--- config.mk ---
export PLATFORM = ihp-sg13g2
export DESIGN_NAME = alu_ctrl
export DESIGN_NICKNAME = d
export VERILOG_FILES = /design/src/rtl/alu_ctrl_pkg.sv /design/src/rtl/alu_op_decode.sv /design/src/rtl/alu_ctrl.sv
export SDC_FILE = /design/constraint.sdc
export NUM_CORES = 1
export LEC_CHECK = 0
export BUFFER_PORTS_ARGS = -buffer_cell sg13g2_buf_2
export CORE_AREA = 24 24 87 90
export DETAILED_ROUTE_END_ITERATION = 10
export DIE_AREA = 0 0 111 114
export GPL_TIMING_DRIVEN = 0
export PLACE_DENSITY = 0.68
export SYNTH_ARGS = -nofsm -noshare
export SYNTH_HDL_FRONTEND = slang
export SYNTH_SLANG_ARGS = --single-unit
--- constraint.sdc ---
create_clock -name clk -period 1.3 [get_ports clk]
set_input_delay 0.065 -clock clk [delete_from_list [all_inputs] [get_ports clk]]
set_output_delay 0.065 -clock clk [all_outputs]
set_load 0.01 [all_outputs]
--- src/rtl/alu_ctrl_pkg.sv ---
// Shared definitions for the execute-stage ALU controller: opcode map,
// ALU select and CCR bit positions, and the controller state encoding.
package alu_ctrl_pkg;

    localparam int OP_W  = 5;
    localparam int SEL_W = 12;
    localparam int CCR_W = 3;

    localparam logic [OP_W-1:0] OP_NOP  = 5'd0;
    localparam logic [OP_W-1:0] OP_SETC = 5'd1;
    localparam logic [OP_W-1:0] OP_CLRC = 5'd2;
    localparam logic [OP_W-1:0] OP_NOT  = 5'd3;
    localparam logic [OP_W-1:0] OP_INC  = 5'd4;
    localparam logic [OP_W-1:0] OP_DEC  = 5'd5;
    localparam logic [OP_W-1:0] OP_IN   = 5'd6;
    localparam logic [OP_W-1:0] OP_MOV  = 5'd7;
    localparam logic [OP_W-1:0] OP_ADD  = 5'd8;
    localparam logic [OP_W-1:0] OP_SUB  = 5'd9;
    localparam logic [OP_W-1:0] OP_AND  = 5'd10;
    localparam logic [OP_W-1:0] OP_OR   = 5'd11;
    localparam logic [OP_W-1:0] OP_SHL  = 5'd12;
    localparam logic [OP_W-1:0] OP_SHR  = 5'd13;
    localparam logic [OP_W-1:0] OP_LDM  = 5'd14;

    localparam int SEL_MOV = 0;
    localparam int SEL_ADD = 1;
    localparam int SEL_NOT = 2;
    localparam int SEL_INC = 3;
    localparam int SEL_DEC = 4;
    localparam int SEL_SUB = 5;
    localparam int SEL_AND = 6;
    localparam int SEL_OR  = 7;
    localparam int SEL_SHL = 8;
    localparam int SEL_SHR = 9;
    localparam int SEL_IN  = 10;
    localparam int SEL_LDM = 11;

    localparam int CCR_Z = 0;
    localparam int CCR_N = 1;
    localparam int CCR_C = 2;

    typedef enum logic [1:0] {
        ST_RUN     = 2'd0,
        ST_SAVE    = 2'd1,
        ST_HOLD    = 2'd2,
        ST_RESTORE = 2'd3
    } ctrl_state_e;

    function automatic logic [SEL_W-1:0] sel_bit(input int unsigned idx);
        sel_bit = {{(SEL_W-1){1'b0}}, 1'b1} << idx;
    endfunction

endpackage

--- src/rtl/alu_op_decode.sv ---
// Combinational opcode decode: ALU one-hot select plus per-opcode CCR
// update controls. Undefined opcodes select nothing and flag illegal.
module alu_op_decode
    import alu_ctrl_pkg::*;
(
    input  logic [4:0]  opcode,
    output logic [11:0] alu_sel,
    output logic        zn_upd,
    output logic        c_upd,
    output logic        c_set,
    output logic        c_clr,
    output logic        illegal
);

    // opcode to select line and flag-update class
    always_comb begin
        alu_sel = {SEL_W{1'b0}};
        zn_upd  = 1'b0;
        c_upd   = 1'b0;
        c_set   = 1'b0;
        c_clr   = 1'b0;
        illegal = 1'b0;
        case (opcode)
            OP_NOP:  alu_sel = {SEL_W{1'b0}};
            OP_SETC: c_set   = 1'b1;
            OP_CLRC: c_clr   = 1'b1;
            OP_NOT: begin
                alu_sel = sel_bit(SEL_NOT);
                zn_upd  = 1'b1;
            end
            OP_INC: begin
                alu_sel = sel_bit(SEL_INC);
                zn_upd  = 1'b1;
            end
            OP_DEC: begin
                alu_sel = sel_bit(SEL_DEC);
                zn_upd  = 1'b1;
            end
            OP_IN:  alu_sel = sel_bit(SEL_IN);
            OP_MOV: alu_sel = sel_bit(SEL_MOV);
            OP_ADD: begin
                alu_sel = sel_bit(SEL_ADD);
                zn_upd  = 1'b1;
                c_upd   = 1'b1;
            end
            OP_SUB: begin
                alu_sel = sel_bit(SEL_SUB);
                zn_upd  = 1'b1;
            end
            OP_AND: begin
                alu_sel = sel_bit(SEL_AND);
                zn_upd  = 1'b1;
            end
            OP_OR: begin
                alu_sel = sel_bit(SEL_OR);
                zn_upd  = 1'b1;
            end
            OP_SHL: begin
                alu_sel = sel_bit(SEL_SHL);
                zn_upd  = 1'b1;
            end
            OP_SHR: begin
                alu_sel = sel_bit(SEL_SHR);
                zn_upd  = 1'b1;
            end
            OP_LDM:  alu_sel = sel_bit(SEL_LDM);
            default: illegal = 1'b1;
        endcase
    end

endmodule

--- src/rtl/alu_ctrl.sv ---
// Execute-stage ALU controller: gates the decoded ALU select, owns the
// architectural CCR and its interrupt shadow, and sequences INT entry / RTI.
module alu_ctrl
    import alu_ctrl_pkg::*;
#(
    parameter int INT_CYCLES = 2,
    parameter int CNT_W      = 3
) (
    input  logic        clk,
    input  logic        rst,
    input  logic        op_valid,
    input  logic [4:0]  opcode,
    input  logic        stall,
    input  logic        flush,
    input  logic [2:0]  ccr_alu,
    input  logic [2:0]  flag_clr,
    input  logic        int_req,
    input  logic        rti_req,
    output logic [11:0] alu_sel,
    output logic [2:0]  ccr,
    output logic        busy,
    output logic        int_ack,
    output logic        rti_ack,
    output logic        illegal
);

    ctrl_state_e       state_r;
    ctrl_state_e       state_nxt_s;
    logic [CNT_W-1:0]  cnt_r;
    logic [CNT_W-1:0]  cnt_nxt_s;
    logic [CCR_W-1:0]  ccr_r;
    logic [CCR_W-1:0]  ccr_nxt_s;
    logic [CCR_W-1:0]  ccr_cleared_s;
    logic [CCR_W-1:0]  shadow_r;
    logic [CCR_W-1:0]  shadow_nxt_s;
    logic              illegal_r;
    logic              illegal_nxt_s;
    logic              accept_s;

    logic [SEL_W-1:0]  dec_sel_s;
    logic              dec_zn_upd_s;
    logic              dec_c_upd_s;
    logic              dec_c_set_s;
    logic              dec_c_clr_s;
    logic              dec_illegal_s;

    alu_op_decode u_decode (
        .opcode  (opcode),
        .alu_sel (dec_sel_s),
        .zn_upd  (dec_zn_upd_s),
        .c_upd   (dec_c_upd_s),
        .c_set   (dec_c_set_s),
        .c_clr   (dec_c_clr_s),
        .illegal (dec_illegal_s)
    );

    assign accept_s = op_valid & ~stall & ~flush & (state_r == ST_RUN);
    assign ccr      = ccr_r;
    assign illegal  = illegal_r;

    // controller state register
    always_ff @(posedge clk or posedge rst) begin
        if (rst) begin
            state_r <= ST_RUN;
        end else begin
            state_r <= state_nxt_s;
        end
    end

    // next-state logic; requests are only sampled in RUN, INT before RTI
    always_comb begin
        state_nxt_s = state_r;
        case (state_r)
            ST_RUN: begin
                if (int_req) begin
                    state_nxt_s = ST_SAVE;
                end else if (rti_req) begin
                    state_nxt_s = ST_RESTORE;
                end else begin
                    state_nxt_s = ST_RUN;
                end
            end
            ST_SAVE:    state_nxt_s = ST_HOLD;
            ST_HOLD: begin
                if (cnt_r == {CNT_W{1'b0}}) begin
                    state_nxt_s = ST_RUN;
                end else begin
                    state_nxt_s = ST_HOLD;
                end
            end
            ST_RESTORE: state_nxt_s = ST_RUN;
            default:    state_nxt_s = ST_RUN;
        endcase
    end

    // outputs decoded from the current state and accept
    always_comb begin
        alu_sel = accept_s ? dec_sel_s : {SEL_W{1'b0}};
        busy    = (state_r != ST_RUN);
        int_ack = (state_r == ST_HOLD) && (cnt_r == {CNT_W{1'b0}});
        rti_ack = (state_r == ST_RESTORE);
    end

    // CCR, shadow and hold-counter next values; an accepted op overrides flag_clr
    always_comb begin
        ccr_cleared_s = ccr_r & ~flag_clr;
        ccr_nxt_s     = ccr_cleared_s;
        shadow_nxt_s  = shadow_r;
        cnt_nxt_s     = cnt_r;
        illegal_nxt_s = accept_s & dec_illegal_s;
        case (state_r)
            ST_RUN: begin
                ccr_nxt_s[CCR_Z] = (accept_s & dec_zn_upd_s) ? ccr_alu[CCR_Z] : ccr_cleared_s[CCR_Z];
                ccr_nxt_s[CCR_N] = (accept_s & dec_zn_upd_s) ? ccr_alu[CCR_N] : ccr_cleared_s[CCR_N];
                ccr_nxt_s[CCR_C] = (accept_s & dec_c_upd_s) ? ccr_alu[CCR_C] :
                                   (accept_s & dec_c_set_s) ? 1'b1 :
                                   (accept_s & dec_c_clr_s) ? 1'b0 : ccr_cleared_s[CCR_C];
            end
            ST_SAVE: begin
                shadow_nxt_s = ccr_cleared_s;
                cnt_nxt_s    = CNT_W'(INT_CYCLES - 1);
            end
            ST_HOLD: begin
                cnt_nxt_s = (cnt_r != {CNT_W{1'b0}}) ? (cnt_r - CNT_W'(1)) : cnt_r;
            end
            ST_RESTORE: begin
                ccr_nxt_s = shadow_r;
            end
            default: begin
                ccr_nxt_s = ccr_cleared_s;
            end
        endcase
    end

    // datapath registers
    always_ff @(posedge clk or posedge rst) begin
        if (rst) begin
            ccr_r     <= {CCR_W{1'b0}};
            shadow_r  <= {CCR_W{1'b0}};
            cnt_r     <= {CNT_W{1'b0}};
            illegal_r <= 1'b0;
        end else begin
            ccr_r     <= ccr_nxt_s;
            shadow_r  <= shadow_nxt_s;
            cnt_r     <= cnt_nxt_s;
            illegal_r <= illegal_nxt_s;
        end
    end

endmodule

==> results_tabular.tex, run 1 <==
\begin{tabular}{lr}
\hline
Metric & Value \\
\hline
\multicolumn{2}{l}{\textbf{Floorplanning}} \\
Die Width & 111 um \\
Tapcells inserted & 0 \\
Number of top-level pins & 37 \\
Number of placement rows & 16 \\
Effective utilization at floorplan & 38.8\% \\
Full die area & 0.0127 mm\^{}2 \\
Core footprint & 0.00380 mm\^{}2 \\
Die Height & 114 um \\
\multicolumn{2}{l}{\textbf{STA}} \\
Unrepaired setup endpoints after global routing & false \\
Layout Skew & 0.00766 ns \\
Max-slew headroom & 90.9\% \\
Number of slew-limit violations in the final report & 0 \\
Final clock period utilization by the worst path & 92.4\% \\
Total Neg Setup Slack & 0 ns \\
Final critical path time including I/O delays and setup & 1.20 ns \\
Transition time at the pin with the least slew margin & 0.227 ns \\
Endpoints failing hold & 0 \\
Max Freq & 833 MHz \\
Setup-violating endpoint count in the final report & 0 \\
Pins over their fanout limit & 0 \\
\multicolumn{2}{l}{\textbf{Yosys}} \\
Sequential area share after synthesis & 39.9\% \\
Yosys warning count & 1 \\
Post-synthesis area per instance & 13.7 um\^{}2 \\
Net Count, Synth & 126 \\
Area of the mapped netlist & 0.00148 mm\^{}2 \\
Flip-flop and latch count after synthesis & 12 \\
Post-synthesis cell count & 108 \\
Number of distinct library cell variants in the gate-level netlist after synthesis & 23 \\
\multicolumn{2}{l}{\textbf{Layout}} \\
Final \#Nets & 174 \\
Final core utilization & 50.1\% \\
Area Growth Syn to Fin & 29.3\% \\
Diode insertion count for antenna repair & 0 \\
Filler Cells Inserted & 241 \\
Final std cells w/o fill & 154 \\
Fraction of final layout cells with drive strength greater than 1 & 31.2\% \\
\multicolumn{2}{l}{\textbf{Clock network}} \\
Clock latency of the later-clocked register in the worst-skew pair & 0.18 ns \\
Number of clock sinks & 12 \\
Clock transition at path regs & 0.07 ns \\
Maximum root-to-sink buffer count & 2 \\
Clock H-tree levels & 1 \\
Inserted Clock Buffers & 3 \\
Clock tree root buffer cell & sg13g2\_buf\_2 \\
CTS tree & done \\
\multicolumn{2}{l}{\textbf{Setup path}} \\
CP Max Fanout & 8 \\
Slack of the worst reg-to-reg path & 0.15 ns \\
Data arrival time of the critical path & 1.14 ns \\
CP Class & register to output port \\
Reg-to-Reg Start & state\_r[1]\$\_DFF\_PP0\_ \\
Number of cells on the worst reg-to-reg path & 8 \\
Data required, critical path & 1.24 ns \\
Worst setup path start & state\_r[1]\$\_DFF\_PP0\_ \\
Type of element capturing the critical path & output port \\
Category of the worst setup path launch point & register \\
Worst setup path endpoint & alu\_sel[1] \\
End of the worst register-to-register path & ccr[2]\$\_DFF\_PP0\_ \\
\multicolumn{2}{l}{\textbf{Detailed routing}} \\
Total detailed-routing wirelength & 3710 um \\
Length of the first detailed-routing pass in iterations & 4 \\
Routed wire length per instance & 24.1 um \\
Ratio of routed vias to standard cells & 5.65 \\
Number of remaining DRC errors & 0 \\
DRT iter0 DRCs & 30 \\
Antenna-violating nets left & 0 \\
Overall via count from detail\_route & 870 \\
\multicolumn{2}{l}{\textbf{Global routing}} \\
Pin count of the biggest net entering global routing & 9 \\
Total congestion overflow & 0 \\
Most Used Layer, Global Route & Metal2 \\
All-Layer GR Usage & 4.09\% \\
GRT Metal3 Usage & 6.91\% \\
Wire length of the first global-routing pass & 5630 um \\
Metal2 global-route usage & 9.83\% \\
Metal4 Usage GRT & 0\% \\
Vias in the first global route & 906 \\
Initial antenna violation count & 0 \\
\multicolumn{2}{l}{\textbf{Power and ir drop}} \\
Power Dens Cells & 621 mW/mm\^{}2 \\
Power Total & 1.18 mW \\
Leak & 125 nW \\
Worst supply voltage drop on vdd & 0.00509 V \\
\multicolumn{2}{l}{\textbf{Job}} \\
Number of maximum-capacitance constraint violations & 0 \\
\multicolumn{2}{l}{\textbf{Run status}} \\
Result of the run & complete, no violations \\
\multicolumn{2}{l}{\textbf{Placement}} \\
Post-DP HPWL & 3070 um \\
Number of buffers added on ports & 36 \\
Routability congestion estimate from global placement & 0.579 \\
Number of placed instances, taps included & 149 \\
\multicolumn{2}{l}{\textbf{Min path}} \\
Class of the tightest hold or removal check & primary input to register \\
\hline
\end{tabular}
==> layout by cell type, fill, tap and decap left out, drive strengths merged, types with 2 or more instances in the layout <==
cell type	synthesis	routed
a21oi	6	6
and2	3	3
buf	3	49
dfrbpq	12	12
inv	9	9
mux2	2	2
nand2	9	9
nand2b	5	5
nand3	5	5
nand4	2	2
nor2	17	17
nor2b	5	5
nor3	3	3
nor4	6	6
o21ai	10	10
or2	4	4
or3	3	3
==> where the power goes <==
group	total, mW	switching, mW	internal, mW
Clock	0.130	0.0829	0.0466
Combinational	0.451	0.237	0.214
Sequential	0.604	0.0254	0.579
Total	1.18	0.345	0.840
==> layer usage <==
layer / vias up / part of all wire (%) / wire (um)
Metal2: 388 / 50 / 1870
Metal4: 0 / 1.1 / 42
Metal3: 14 / 49 / 1800
Metal5: - / 0 / 0
Metal1: 468 / - / -
==> synthesized netlist by cell type <==
cell type	instances	area [um^2]
sg13g2_a22oi_1	1	10.8
sg13g2_and2_1	3	27.2
sg13g2_nor4_2	1	21.8
sg13g2_nand3_1	5	45.4
sg13g2_inv_1	9	49.0
sg13g2_or2_1	4	36.3
sg13g2_nor2b_1	5	45.4
sg13g2_a21oi_1	6	54.4
sg13g2_nor2_1	17	123
sg13g2_a21o_1	1	12.7
sg13g2_buf_8	2	47.2
sg13g2_nor4_1	5	54.4
sg13g2_buf_1	1	7.26
sg13g2_or3_1	3	38.1
sg13g2_mux2_1	2	36.3
sg13g2_dfrbpq_1	12	588
sg13g2_xnor2_1	1	14.5
sg13g2_nor3_1	3	27.2
sg13g2_o21ai_1	10	90.7
sg13g2_nand2b_1	5	45.4
sg13g2_nand4_1	2	21.8
sg13g2_nand2_1	9	65.3
sg13g2_nand3b_1	1	12.7
==> registers in the layout (all words and copies together) (netlist names) <==
name      cells
ccr           3
shadow_r      3
state_r       2
illegal       1
cnt_r         3
==> worst min path at each step <==
stage,start,to,slack (ns),cells after the start
after floorplan,rti_req,state_r[0]$_DFF_PP0_,0.17,2
after global placement,rti_req,state_r[0]$_DFF_PP0_,0.24,3
after detailed placement,rti_req,state_r[0]$_DFF_PP0_,0.24,3
after CTS,rti_req,state_r[0]$_DFF_PP0_,0.06,3
after global routing,rti_req,state_r[0]$_DFF_PP0_,0.06,3
final,rti_req,state_r[0]$_DFF_PP0_,0.06,3
==> cell type report <==
type	instances	area, um^2	area share, %
clock buffer	3	27.2	1.43
timing repair buffer	43	388	20.4
sequential	12	590	30.9
multi-input combinational	84	798	41.9
inverter	9	49.0	2.57
buffer	3	54.4	2.85
==> critical path: stages, from the launching register on <==
cell	delay [ns]
sg13g2_dfrbpq_2	0.21
sg13g2_buf_8	0.07
sg13g2_buf_4	0.09
sg13g2_nor4_2	0.18
sg13g2_nand4_1	0.13
sg13g2_buf_2	0.11
sg13g2_nor2_1	0.07
sg13g2_buf_2	0.10
==> per-stage QoR <==
step	setup WS, ns	area [um^2]	hold slack [ns]
final	0.0990	1910	0.0620
after global routing	0.0100	1910	0.0552
after CTS	0.0130	1880	0.0583
after detailed placement	0.0591	1840	0.245
after global placement	0.216	1800	0.239
after floorplan	0.355	1480	0.166
==> kinds of logic (layout without fill, tap and decap cells) <==
logic type / Yosys count / count (layout) / share of synthesized area, %
simple gates: 63 / 63 / 38.3
compound gates: 18 / 18 / 11.4
flops: 12 / 12 / 39.9
buf+inv: 12 / 58 / 7.01
mux: 2 / 2 / 2.46
xor+xnor: 1 / 1 / 0.984
==> what timing repair did <==
action / 4_1_cts / 5_1_grt
hold buffers: 0 / 0
resized for setup: 0 / 6
gates cloned: 0 / 0
setup buffers: 2 / 0
setup endpoints to repair: 3 / 11
pin swaps: 1 / 2
(Power assumes the default switching activity.)
==> run 2, diff against run 1 <==
--- a/config.mk
+++ b/config.mk
@@ -5,12 +5,13 @@
 export SDC_FILE = /design/constraint.sdc
 export NUM_CORES = 1
 export LEC_CHECK = 0
+export ABC_AREA = 1
 export BUFFER_PORTS_ARGS = -buffer_cell sg13g2_buf_2
 export CORE_AREA = 24 24 87 90
 export DETAILED_ROUTE_END_ITERATION = 10
 export DIE_AREA = 0 0 111 114
 export GPL_TIMING_DRIVEN = 0
-export PLACE_DENSITY = 0.68
+export PLACE_DENSITY = 0.66
 export SYNTH_ARGS = -nofsm -noshare
 export SYNTH_HDL_FRONTEND = slang
 export SYNTH_SLANG_ARGS = --single-unit
==> results_tabular.tex, run 2 <==
\begin{tabular}{lr}
\hline
Metric & Value \\
\hline
\multicolumn{2}{l}{\textbf{Power and ir drop}} \\
Relative contribution of combinational cells to total power & 32.8\% (was 38.1\%) \\
Worst supply voltage drop on vdd & 0.00349 V (was 0.00509 V) \\
Switching Fraction & 28.3\% (was 29.1\%) \\
Internal cell power & 0.845 mW (was 0.840 mW) \\
Portion of total power attributed to the clock network & 10.2\% (was 10.9\%) \\
Power Dens Cells & 650 mW/mm\^{}2 (was 621 mW/mm\^{}2) \\
Leak & 129 nW (was 125 nW) \\
Switching pwr & 0.334 mW (was 0.345 mW) \\
Sequential fraction of design power & 57.0\% (was 51.0\%) \\
\multicolumn{2}{l}{\textbf{Detailed routing}} \\
Total detailed-routing wirelength & 3540 um (was 3710 um) \\
Routed wire length per instance & 22.4 um (was 24.1 um) \\
Overall via count from detail\_route & 844 (was 870) \\
Antenna-violating nets left & 0 (unchanged) \\
Ratio of routed vias to standard cells & 5.34 (was 5.65) \\
Length of the first detailed-routing pass in iterations & 4 (unchanged) \\
DRT iter0 DRCs & 53 (was 30) \\
Number of remaining DRC errors & 0 (unchanged) \\
\multicolumn{2}{l}{\textbf{STA}} \\
Max-slew headroom & 89.0\% (was 90.9\%) \\
Layout Skew & 0.00329 ns (was 0.00766 ns) \\
Transition time at the pin with the least slew margin & 0.276 ns (was 0.227 ns) \\
Worst Setup Slack, final & 0.162 ns (was 0.0990 ns) \\
Number of slew-limit violations in the final report & 0 (unchanged) \\
Total Neg Setup Slack & 0 ns (unchanged) \\
Final clock period utilization by the worst path & 87.5\% (was 92.4\%) \\
Setup-violating endpoint count in the final report & 0 (unchanged) \\
Pins over their fanout limit & 0 (unchanged) \\
Endpoints failing hold & 0 (unchanged) \\
Unrepaired setup endpoints after global routing & false (unchanged) \\
Max Freq & 879 MHz (was 833 MHz) \\
Final critical path time including I/O delays and setup & 1.14 ns (was 1.20 ns) \\
\multicolumn{2}{l}{\textbf{Setup path}} \\
Reg-to-Reg Start & state\_r[0]\$\_DFF\_PP0\_ (was state\_r[1]\$\_DFF\_PP0\_) \\
Type of element capturing the critical path & output port (unchanged) \\
Worst setup path start & state\_r[0]\$\_DFF\_PP0\_ (was state\_r[1]\$\_DFF\_PP0\_) \\
Category of the worst setup path launch point & register (unchanged) \\
Data required, critical path & 1.24 ns (about the same) \\
Data arrival time of the critical path & 1.07 ns (was 1.14 ns) \\
CP Max Fanout & 8 (unchanged) \\
CP Class & register to output port (unchanged) \\
\multicolumn{2}{l}{\textbf{Layout}} \\
Leading cell type in the layout, fill and taps excluded & sg13g2\_buf\_2 (unchanged) \\
Fraction of final layout cells with drive strength greater than 1 & 29.7\% (was 31.2\%) \\
Area Growth Syn to Fin & 28.2\% (was 29.3\%) \\
Area taken by flip-flops and latches & 588 um\^{}2 (was 590 um\^{}2) \\
Filler Cells Inserted & 255 (was 241) \\
Commonest cells after routing, fill and taps aside & 40 x sg13g2\_buf\_2, 22 x sg13g2\_inv\_1, 18 x sg13g2\_nor2\_1, 17 x sg13g2\_nand2\_1, 12 x sg13g2\_dfrbpq\_1 (was 41 x sg13g2\_buf\_2, 17 x sg13g2\_nor2\_1, 11 x sg13g2\_dfrbpq\_1, 10 x sg13g2\_o21ai\_1, 9 x sg13g2\_inv\_1) \\
Diode insertion count for antenna repair & 0 (unchanged) \\
Finished Cell Area & 0.00181 mm\^{}2 (was 0.00191 mm\^{}2) \\
Final \#Nets & 178 (was 174) \\
Multi-input logic area & 686 um\^{}2 (was 798 um\^{}2) \\
\multicolumn{2}{l}{\textbf{Min path}} \\
HP Start & rti\_req (unchanged) \\
Class of the tightest hold or removal check & primary input to register (unchanged) \\
\multicolumn{2}{l}{\textbf{Floorplanning}} \\
Effective utilization at floorplan & 37.2\% (was 38.8\%) \\
Full die area & 0.0127 mm\^{}2 (unchanged) \\
Tapcells inserted & 0 (unchanged) \\
Number of top-level pins & 37 (unchanged) \\
Die Height & 114 um (unchanged) \\
Number of placement rows & 16 (unchanged) \\
Die Width & 111 um (unchanged) \\
Core footprint & 0.00380 mm\^{}2 (unchanged) \\
\multicolumn{2}{l}{\textbf{Placement}} \\
Post-DP HPWL & 3060 um (was 3070 um) \\
Pre-CTS setup slack & 0.214 ns (was 0.0591 ns) \\
Total cell area at the placement stage & 0.00176 mm\^{}2 (was 0.00184 mm\^{}2) \\
Routability congestion estimate from global placement & 0.551 (was 0.579) \\
Number of buffers added on ports & 36 (unchanged) \\
\multicolumn{2}{l}{\textbf{Clock network}} \\
Clock tree root buffer cell & sg13g2\_buf\_2 (unchanged) \\
Number of buffers added to fix hold violations after cts & 0 (unchanged) \\
Maximum root-to-sink buffer count & 2 (unchanged) \\
Clock latency of the later-clocked register in the worst-skew pair & 0.17 ns (was 0.18 ns) \\
CTS tree & done (unchanged) \\
Clock H-tree levels & 1 (unchanged) \\
Clock transition at path regs & 0.07 ns (about the same) \\
Inserted Clock Buffers & 3 (unchanged) \\
Number of clock sinks & 12 (unchanged) \\
\multicolumn{2}{l}{\textbf{Global routing}} \\
Initial antenna violation count & 0 (unchanged) \\
Pin count of the biggest net entering global routing & 9 (unchanged) \\
Wire length of the first global-routing pass & 5730 um (was 5630 um) \\
All-Layer GR Usage & 4.12\% (was 4.09\%) \\
Vias in the first global route & 914 (was 906) \\
Total congestion overflow & 0 (unchanged) \\
\multicolumn{2}{l}{\textbf{Yosys}} \\
Yosys warning count & 1 (unchanged) \\
Post-synthesis cell count & 113 (was 108) \\
Area contributors post-synth & sg13g2\_dfrbpq\_1 42\%, sg13g2\_nor2\_1 9.2\%, sg13g2\_nand2\_1 8.7\% (was sg13g2\_dfrbpq\_1 40\%, sg13g2\_nor2\_1 8.4\%, sg13g2\_o21ai\_1 6.2\%) \\
Dominant synthesized flop cell & sg13g2\_dfrbpq\_1 (unchanged) \\
Area share of the largest cell type after synthesis & 41.5\% (was 39.9\%) \\
Post-synthesis area per instance & 12.5 um\^{}2 (was 13.7 um\^{}2) \\
Cell taking the most area after synthesis & sg13g2\_dfrbpq\_1 (unchanged) \\
Flip-flop and latch count after synthesis & 12 (unchanged) \\
Top-count cell post-synth & sg13g2\_inv\_1 (was sg13g2\_nor2\_1) \\
Net Count, Synth & 131 (was 126) \\
Area of the mapped netlist & 0.00142 mm\^{}2 (was 0.00148 mm\^{}2) \\
Sequential area share after synthesis & 41.5\% (was 39.9\%) \\
Leading post-synthesis cells by instance count & 22 x sg13g2\_inv\_1, 18 x sg13g2\_nor2\_1, 17 x sg13g2\_nand2\_1, 12 x sg13g2\_dfrbpq\_1, 8 x sg13g2\_nor3\_1 (was 17 x sg13g2\_nor2\_1, 12 x sg13g2\_dfrbpq\_1, 10 x sg13g2\_o21ai\_1, 9 x sg13g2\_inv\_1, 9 x sg13g2\_nand2\_1) \\
Number of distinct library cell variants in the gate-level netlist after synthesis & 18 (was 23) \\
\multicolumn{2}{l}{\textbf{Job}} \\
Number of maximum-capacitance constraint violations & 0 (unchanged) \\
\multicolumn{2}{l}{\textbf{Run status}} \\
Result of the run & complete, no violations (unchanged) \\
\hline
\end{tabular}
==> run 2: changes by cell type after synthesis, moves of 3 or more <==
| cell | before | now |
|---|---|---|
| sg13g2_nor3_1 | 3 | 8 |
| sg13g2_or2_1 | 4 | 0 |
| sg13g2_or3_1 | 3 | 0 |
| sg13g2_o21ai_1 | 10 | 4 |
| sg13g2_nand2b_1 | 5 | 1 |
| sg13g2_and2_1 | 3 | 0 |
| sg13g2_nand2_1 | 9 | 17 |
| sg13g2_inv_1 | 9 | 22 |
==> run 2: timing repair <==
item | in CTS | in global routing
setup endpoints to repair | 0 | 4
setup buffers | 0 | 3
resized for setup | 0 | 1
hold endpoints to repair | 0 | 0
==> run 2: power by group through the flow <==
| stage | registers [mW] | logic (mW) | clock network (mW) |
|---|---|---|---|
| 2_1_floorplan | 0.677 | 0.238 | 0 |
| 3_3_place_gp | 0.679 | 0.354 | 0 |
| 3_5_place_dp | 0.682 | 0.369 | 0 |
| 4_1_cts | 0.673 | 0.369 | 0.124 |
| 5_1_grt | 0.679 | 0.443 | 0.139 |
| 6_report | 0.672 | 0.386 | 0.120 |
==> run 2: critical path, stage by stage, from the launching register on <==
cell	delay [ns]
sg13g2_dfrbpq_1	0.23
sg13g2_nor2_2	0.10
sg13g2_nand2_2	0.07
sg13g2_buf_2	0.13
sg13g2_inv_4	0.05
sg13g2_nand2_1	0.10
sg13g2_nor3_1	0.12
sg13g2_buf_2	0.12
==> run 2: layer usage <==
| metal | GRT usage [%] | wire length, um | vias up |
|---|---|---|---|
| Metal3 | 7.25 | 1780 | 18 |
| Metal5 | 0 | 0 | - |
| Metal2 | 9.53 | 1700 | 367 |
| Metal1 | - | - | 459 |
| Metal4 | 0 | 58 | 0 |
==> run 2: kinds of logic after synthesis <==
logic type	count (synthesis)	share of synthesized area, %
and+or+nand+nor	63	37.7
buffers and inverters	24	10.0
AOI/OAI and AO/OA	12	8.20
DFF	12	41.5
muxes	2	2.56
==> run 2: metrics by stage <==
| stage | std cells | util, % | total power, mW | hold slack [ns] |
|---|---|---|---|---|
| after floorplan | 113 | - | 0.914 | 0.166 |
| after global placement | 149 | 45.8 | 1.03 | 0.240 |
| after detailed placement | 152 | 46.4 | 1.05 | 0.241 |
| after CTS | 155 | 47.1 | 1.17 | 0.0555 |
| after global routing | 158 | 47.7 | 1.26 | 0.0719 |
| final | 158 | 47.7 | 1.18 | 0.0624 |
==> run 2: area by class of cell <==
type / instances / area share [%]
inverters: 24 / 7.80
clock buffers: 3 / 1.50
multi-input cells: 77 / 37.8
repair buffers: 42 / 20.5
flip-flops and latches: 12 / 32.4
==> run 2: final timing paths <==
check,endpoint,cells after the start,slack (ns)
worst max register to register,ccr[2]$_DFF_PP0_,9,0.30
min in group asynchronous,shadow_r[2]$_DFFE_PP0P_,3,0.25
worst min register to register,cnt_r[2]$_DFFE_PP0P_,2,0.30
worst max-delay path,alu_sel[9],7,0.16
worst min-delay path,state_r[0]$_DFF_PP0_,3,0.06
max in group asynchronous,cnt_r[2]$_DFFE_PP0P_,3,0.92
==> run 3, diff against run 2 <==
--- a/config.mk
+++ b/config.mk
@@ -7,11 +7,14 @@
 export LEC_CHECK = 0
 export ABC_AREA = 1
 export BUFFER_PORTS_ARGS = -buffer_cell sg13g2_buf_2
-export CORE_AREA = 24 24 87 90
+export CELL_PAD_IN_SITES_DETAIL_PLACEMENT = 1
+export CELL_PAD_IN_SITES_GLOBAL_PLACEMENT = 2
+export CORE_MARGIN = 24
+export CORE_UTILIZATION = 27
 export DETAILED_ROUTE_END_ITERATION = 10
-export DIE_AREA = 0 0 111 114
 export GPL_TIMING_DRIVEN = 0
-export PLACE_DENSITY = 0.66
+export HOLD_SLACK_MARGIN = 0.02
+export PLACE_DENSITY = 0.83
 export SYNTH_ARGS = -nofsm -noshare
 export SYNTH_HDL_FRONTEND = slang
 export SYNTH_SLANG_ARGS = --single-unit
==> constraint.sdc (replaced) <==
create_clock -name clk -period 1.3 [get_ports clk]
set_input_delay 0.195 -clock clk [delete_from_list [all_inputs] [get_ports clk]]
set_output_delay 0.195 -clock clk [all_outputs]
set_load 0.01 [all_outputs]
==> results_tabular.tex, run 3 (same netlist as run 2, synthesis figures left out) <==
\begin{tabular}{lr}
\hline
Metric & Value \\
\hline
\multicolumn{2}{l}{\textbf{Run status}} \\
Result of the run & complete, no violations (unchanged) \\
\multicolumn{2}{l}{\textbf{Floorplanning}} \\
Die Width & 120 um (was 111 um) \\
Full die area & 0.0145 mm\^{}2 (was 0.0127 mm\^{}2) \\
Effective utilization at floorplan & 28.9\% (was 37.2\%) \\
Number of top-level pins & 37 (unchanged) \\
Die Height & 120 um (was 114 um) \\
Number of placement rows & 18 (was 16) \\
Tapcells inserted & 0 (unchanged) \\
Core footprint & 0.00490 mm\^{}2 (was 0.00380 mm\^{}2) \\
\multicolumn{2}{l}{\textbf{STA}} \\
Layout Skew & 0.00270 ns (was 0.00329 ns) \\
Total Neg Setup Slack & 0 ns (unchanged) \\
Endpoints failing hold & 0 (unchanged) \\
Final clock period utilization by the worst path & 90.7\% (was 87.5\%) \\
Max-slew headroom & 88.3\% (was 89.0\%) \\
Final critical path time including I/O delays and setup & 1.18 ns (was 1.14 ns) \\
Number of slew-limit violations in the final report & 0 (unchanged) \\
Worst slack on hold paths & 0.194 ns (was 0.0624 ns) \\
Max Freq & 849 MHz (was 879 MHz) \\
Setup-violating endpoint count in the final report & 0 (unchanged) \\
Pins over their fanout limit & 0 (unchanged) \\
Unrepaired setup endpoints after global routing & false (unchanged) \\
Worst Setup Slack, final & 0.121 ns (was 0.162 ns) \\
Transition time at the pin with the least slew margin & 0.294 ns (was 0.276 ns) \\
\multicolumn{2}{l}{\textbf{Global routing}} \\
Total congestion overflow & 0 (unchanged) \\
Pin count of the biggest net entering global routing & 9 (unchanged) \\
Initial antenna violation count & 0 (unchanged) \\
Wire length of the first global-routing pass & 5830 um (was 5730 um) \\
Vias in the first global route & 916 (was 914) \\
All-Layer GR Usage & 3.77\% (was 4.12\%) \\
\multicolumn{2}{l}{\textbf{Detailed routing}} \\
Routed wire length per instance & 24.8 um (was 22.4 um) \\
DRT Metal2 WL & 1890 um (was 1700 um) \\
Metal4 WL post-DR & 21 um (was 58 um) \\
Ratio of routed vias to standard cells & 5.34 (about the same) \\
DRT iter0 DRCs & 39 (was 53) \\
Number of remaining DRC errors & 0 (unchanged) \\
Antenna-violating nets left & 0 (unchanged) \\
Overall via count from detail\_route & 833 (was 844) \\
Length of the first detailed-routing pass in iterations & 4 (unchanged) \\
Routed length on Metal3 & 1950 um (was 1780 um) \\
Total detailed-routing wirelength & 3870 um (was 3540 um) \\
Highest layer used for signal routing & Metal4 (unchanged) \\
\multicolumn{2}{l}{\textbf{Setup path}} \\
CP max stage delay & 0.21 ns (was 0.23 ns) \\
Slack of the worst reg-to-reg path & 0.33 ns (was 0.30 ns) \\
Worst setup path start & state\_r[1]\$\_DFF\_PP0\_ (was state\_r[0]\$\_DFF\_PP0\_) \\
Slowest cell on crit path & sg13g2\_dfrbpq\_1 (unchanged) \\
CP Max Fanout & 8 (unchanged) \\
CP Class & register to output port (unchanged) \\
End of the worst register-to-register path & ccr[2]\$\_DFF\_PP0\_ (unchanged) \\
Type of element capturing the critical path & output port (unchanged) \\
Reg-to-Reg Start & state\_r[1]\$\_DFF\_PP0\_ (was state\_r[0]\$\_DFF\_PP0\_) \\
Worst setup path endpoint & alu\_sel[9] (unchanged) \\
Data arrival time of the critical path & 0.98 ns (was 1.07 ns) \\
Number of cells on the worst reg-to-reg path & 9 (unchanged) \\
Data required, critical path & 1.11 ns (was 1.24 ns) \\
Critical-path cell list & nor2\_2 > nand2\_2 > buf\_4 > inv\_4 > nand2\_1 > nor3\_2 > buf\_2 (was nor2\_2 > nand2\_2 > buf\_2 > inv\_4 > nand2\_1 > nor3\_1 > buf\_2) \\
Category of the worst setup path launch point & register (unchanged) \\
\multicolumn{2}{l}{\textbf{Clock network}} \\
Maximum root-to-sink buffer count & 2 (unchanged) \\
Clock tree root buffer cell & sg13g2\_buf\_4 (was sg13g2\_buf\_2) \\
CTS tree & done (unchanged) \\
Clock H-tree levels & 1 (unchanged) \\
Number of buffers added to fix hold violations after cts & 0 (unchanged) \\
Number of clock sinks & 12 (unchanged) \\
Inserted Clock Buffers & 3 (unchanged) \\
Clock transition at path regs & 0.04 ns (was 0.07 ns) \\
Clock latency of the later-clocked register in the worst-skew pair & 0.17 ns (about the same) \\
\multicolumn{2}{l}{\textbf{Layout}} \\
Area Growth Syn to Fin & 29.4\% (was 28.2\%) \\
Leading cell type in the layout, fill and taps excluded & sg13g2\_buf\_2 (unchanged) \\
Finished Cell Area & 0.00183 mm\^{}2 (was 0.00181 mm\^{}2) \\
Final \#Nets & 176 (was 178) \\
Final core utilization & 37.4\% (was 47.7\%) \\
Filler Cells Inserted & 389 (was 255) \\
Fraction of final layout cells with drive strength greater than 1 & 31.4\% (was 29.7\%) \\
Commonest cells after routing, fill and taps aside & 36 x sg13g2\_buf\_2, 22 x sg13g2\_inv\_1, 18 x sg13g2\_nor2\_1, 17 x sg13g2\_nand2\_1, 11 x sg13g2\_dfrbpq\_1 (was 40 x sg13g2\_buf\_2, 22 x sg13g2\_inv\_1, 18 x sg13g2\_nor2\_1, 17 x sg13g2\_nand2\_1, 12 x sg13g2\_dfrbpq\_1) \\
Diode insertion count for antenna repair & 0 (unchanged) \\
\multicolumn{2}{l}{\textbf{Power and ir drop}} \\
Power Dens Cells & 666 mW/mm\^{}2 (was 650 mW/mm\^{}2) \\
Worst supply voltage drop on vdd & 0.00573 V (was 0.00349 V) \\
Leak & 183 nW (was 129 nW) \\
\multicolumn{2}{l}{\textbf{Placement}} \\
Total cell area at the placement stage & 0.00176 mm\^{}2 (unchanged) \\
Post-DP HPWL & 3350 um (was 3060 um) \\
Routability congestion estimate from global placement & 0.542 (was 0.551) \\
Number of buffers added on ports & 36 (unchanged) \\
Pre-CTS setup slack & 0.106 ns (was 0.214 ns) \\
\multicolumn{2}{l}{\textbf{Min path}} \\
Class of the tightest hold or removal check & primary input to register (unchanged) \\
HP Start & rti\_req (unchanged) \\
\multicolumn{2}{l}{\textbf{Job}} \\
Number of maximum-capacitance constraint violations & 0 (unchanged) \\
\hline
\end{tabular}
## run 3: through the flow
| stage | total power [mW] | std cells |
|---|---|---|
| after global placement | 1.04 | 149 |
| final | 1.22 | 156 |
| after CTS | 1.23 | 156 |
| after global routing | 1.31 | 156 |
| after floorplan | 0.914 | 113 |
| after detailed placement | 1.06 | 152 |
## run 3: how the worst min path moves through the flow
stage	endpoint	slack, ns	cells after the start
2_1_floorplan	cnt_r[2]$_DFFE_PP0P_	0.26	2
3_3_place_gp	cnt_r[2]$_DFFE_PP0P_	0.27	2
3_5_place_dp	cnt_r[2]$_DFFE_PP0P_	0.27	2
4_1_cts	state_r[0]$_DFF_PP0_	0.19	3
5_1_grt	state_r[0]$_DFF_PP0_	0.19	3
6_report	state_r[0]$_DFF_PP0_	0.19	3
## run 3: layer usage
metal | vias to the layer above | GRT usage, %
Metal1 | 458 | -
Metal2 | 369 | 8.68
Metal3 | 6 | 6.61
Metal4 | 0 | 0
Metal5 | - | 0
## run 3: area by class of cell
cell class / instances / area, um^2 / share of cell area [%]
clock buffers: 3 / 43.5 / 2.38
flip-flops and latches: 12 / 590 / 32.2
repair buffers: 40 / 363 / 19.8
inverters: 24 / 142 / 7.73
multi-input cells: 77 / 693 / 37.9
## run 3: worst max-delay path, delay by kind of cell, from the launching register on
family                 cells  cell delay, ns
buffers and inverters      3            0.26
AND/OR/NAND/NOR            4            0.34
flip-flops                 1            0.21
## run 3: power breakdown
group / switching, mW / total [mW] / internal (mW)
clock: 0.0767 / 0.162 / 0.0849
sequential: 0.0394 / 0.677 / 0.638
combinational: 0.223 / 0.380 / 0.158
## run 3: timing repair
item / 4_1_cts / 5_1_grt
gates resized for setup: 1 / 3
setup buffers: 1 / 0
endpoints found under the setup margin: 6 / 4
pin swaps: 1 / 0
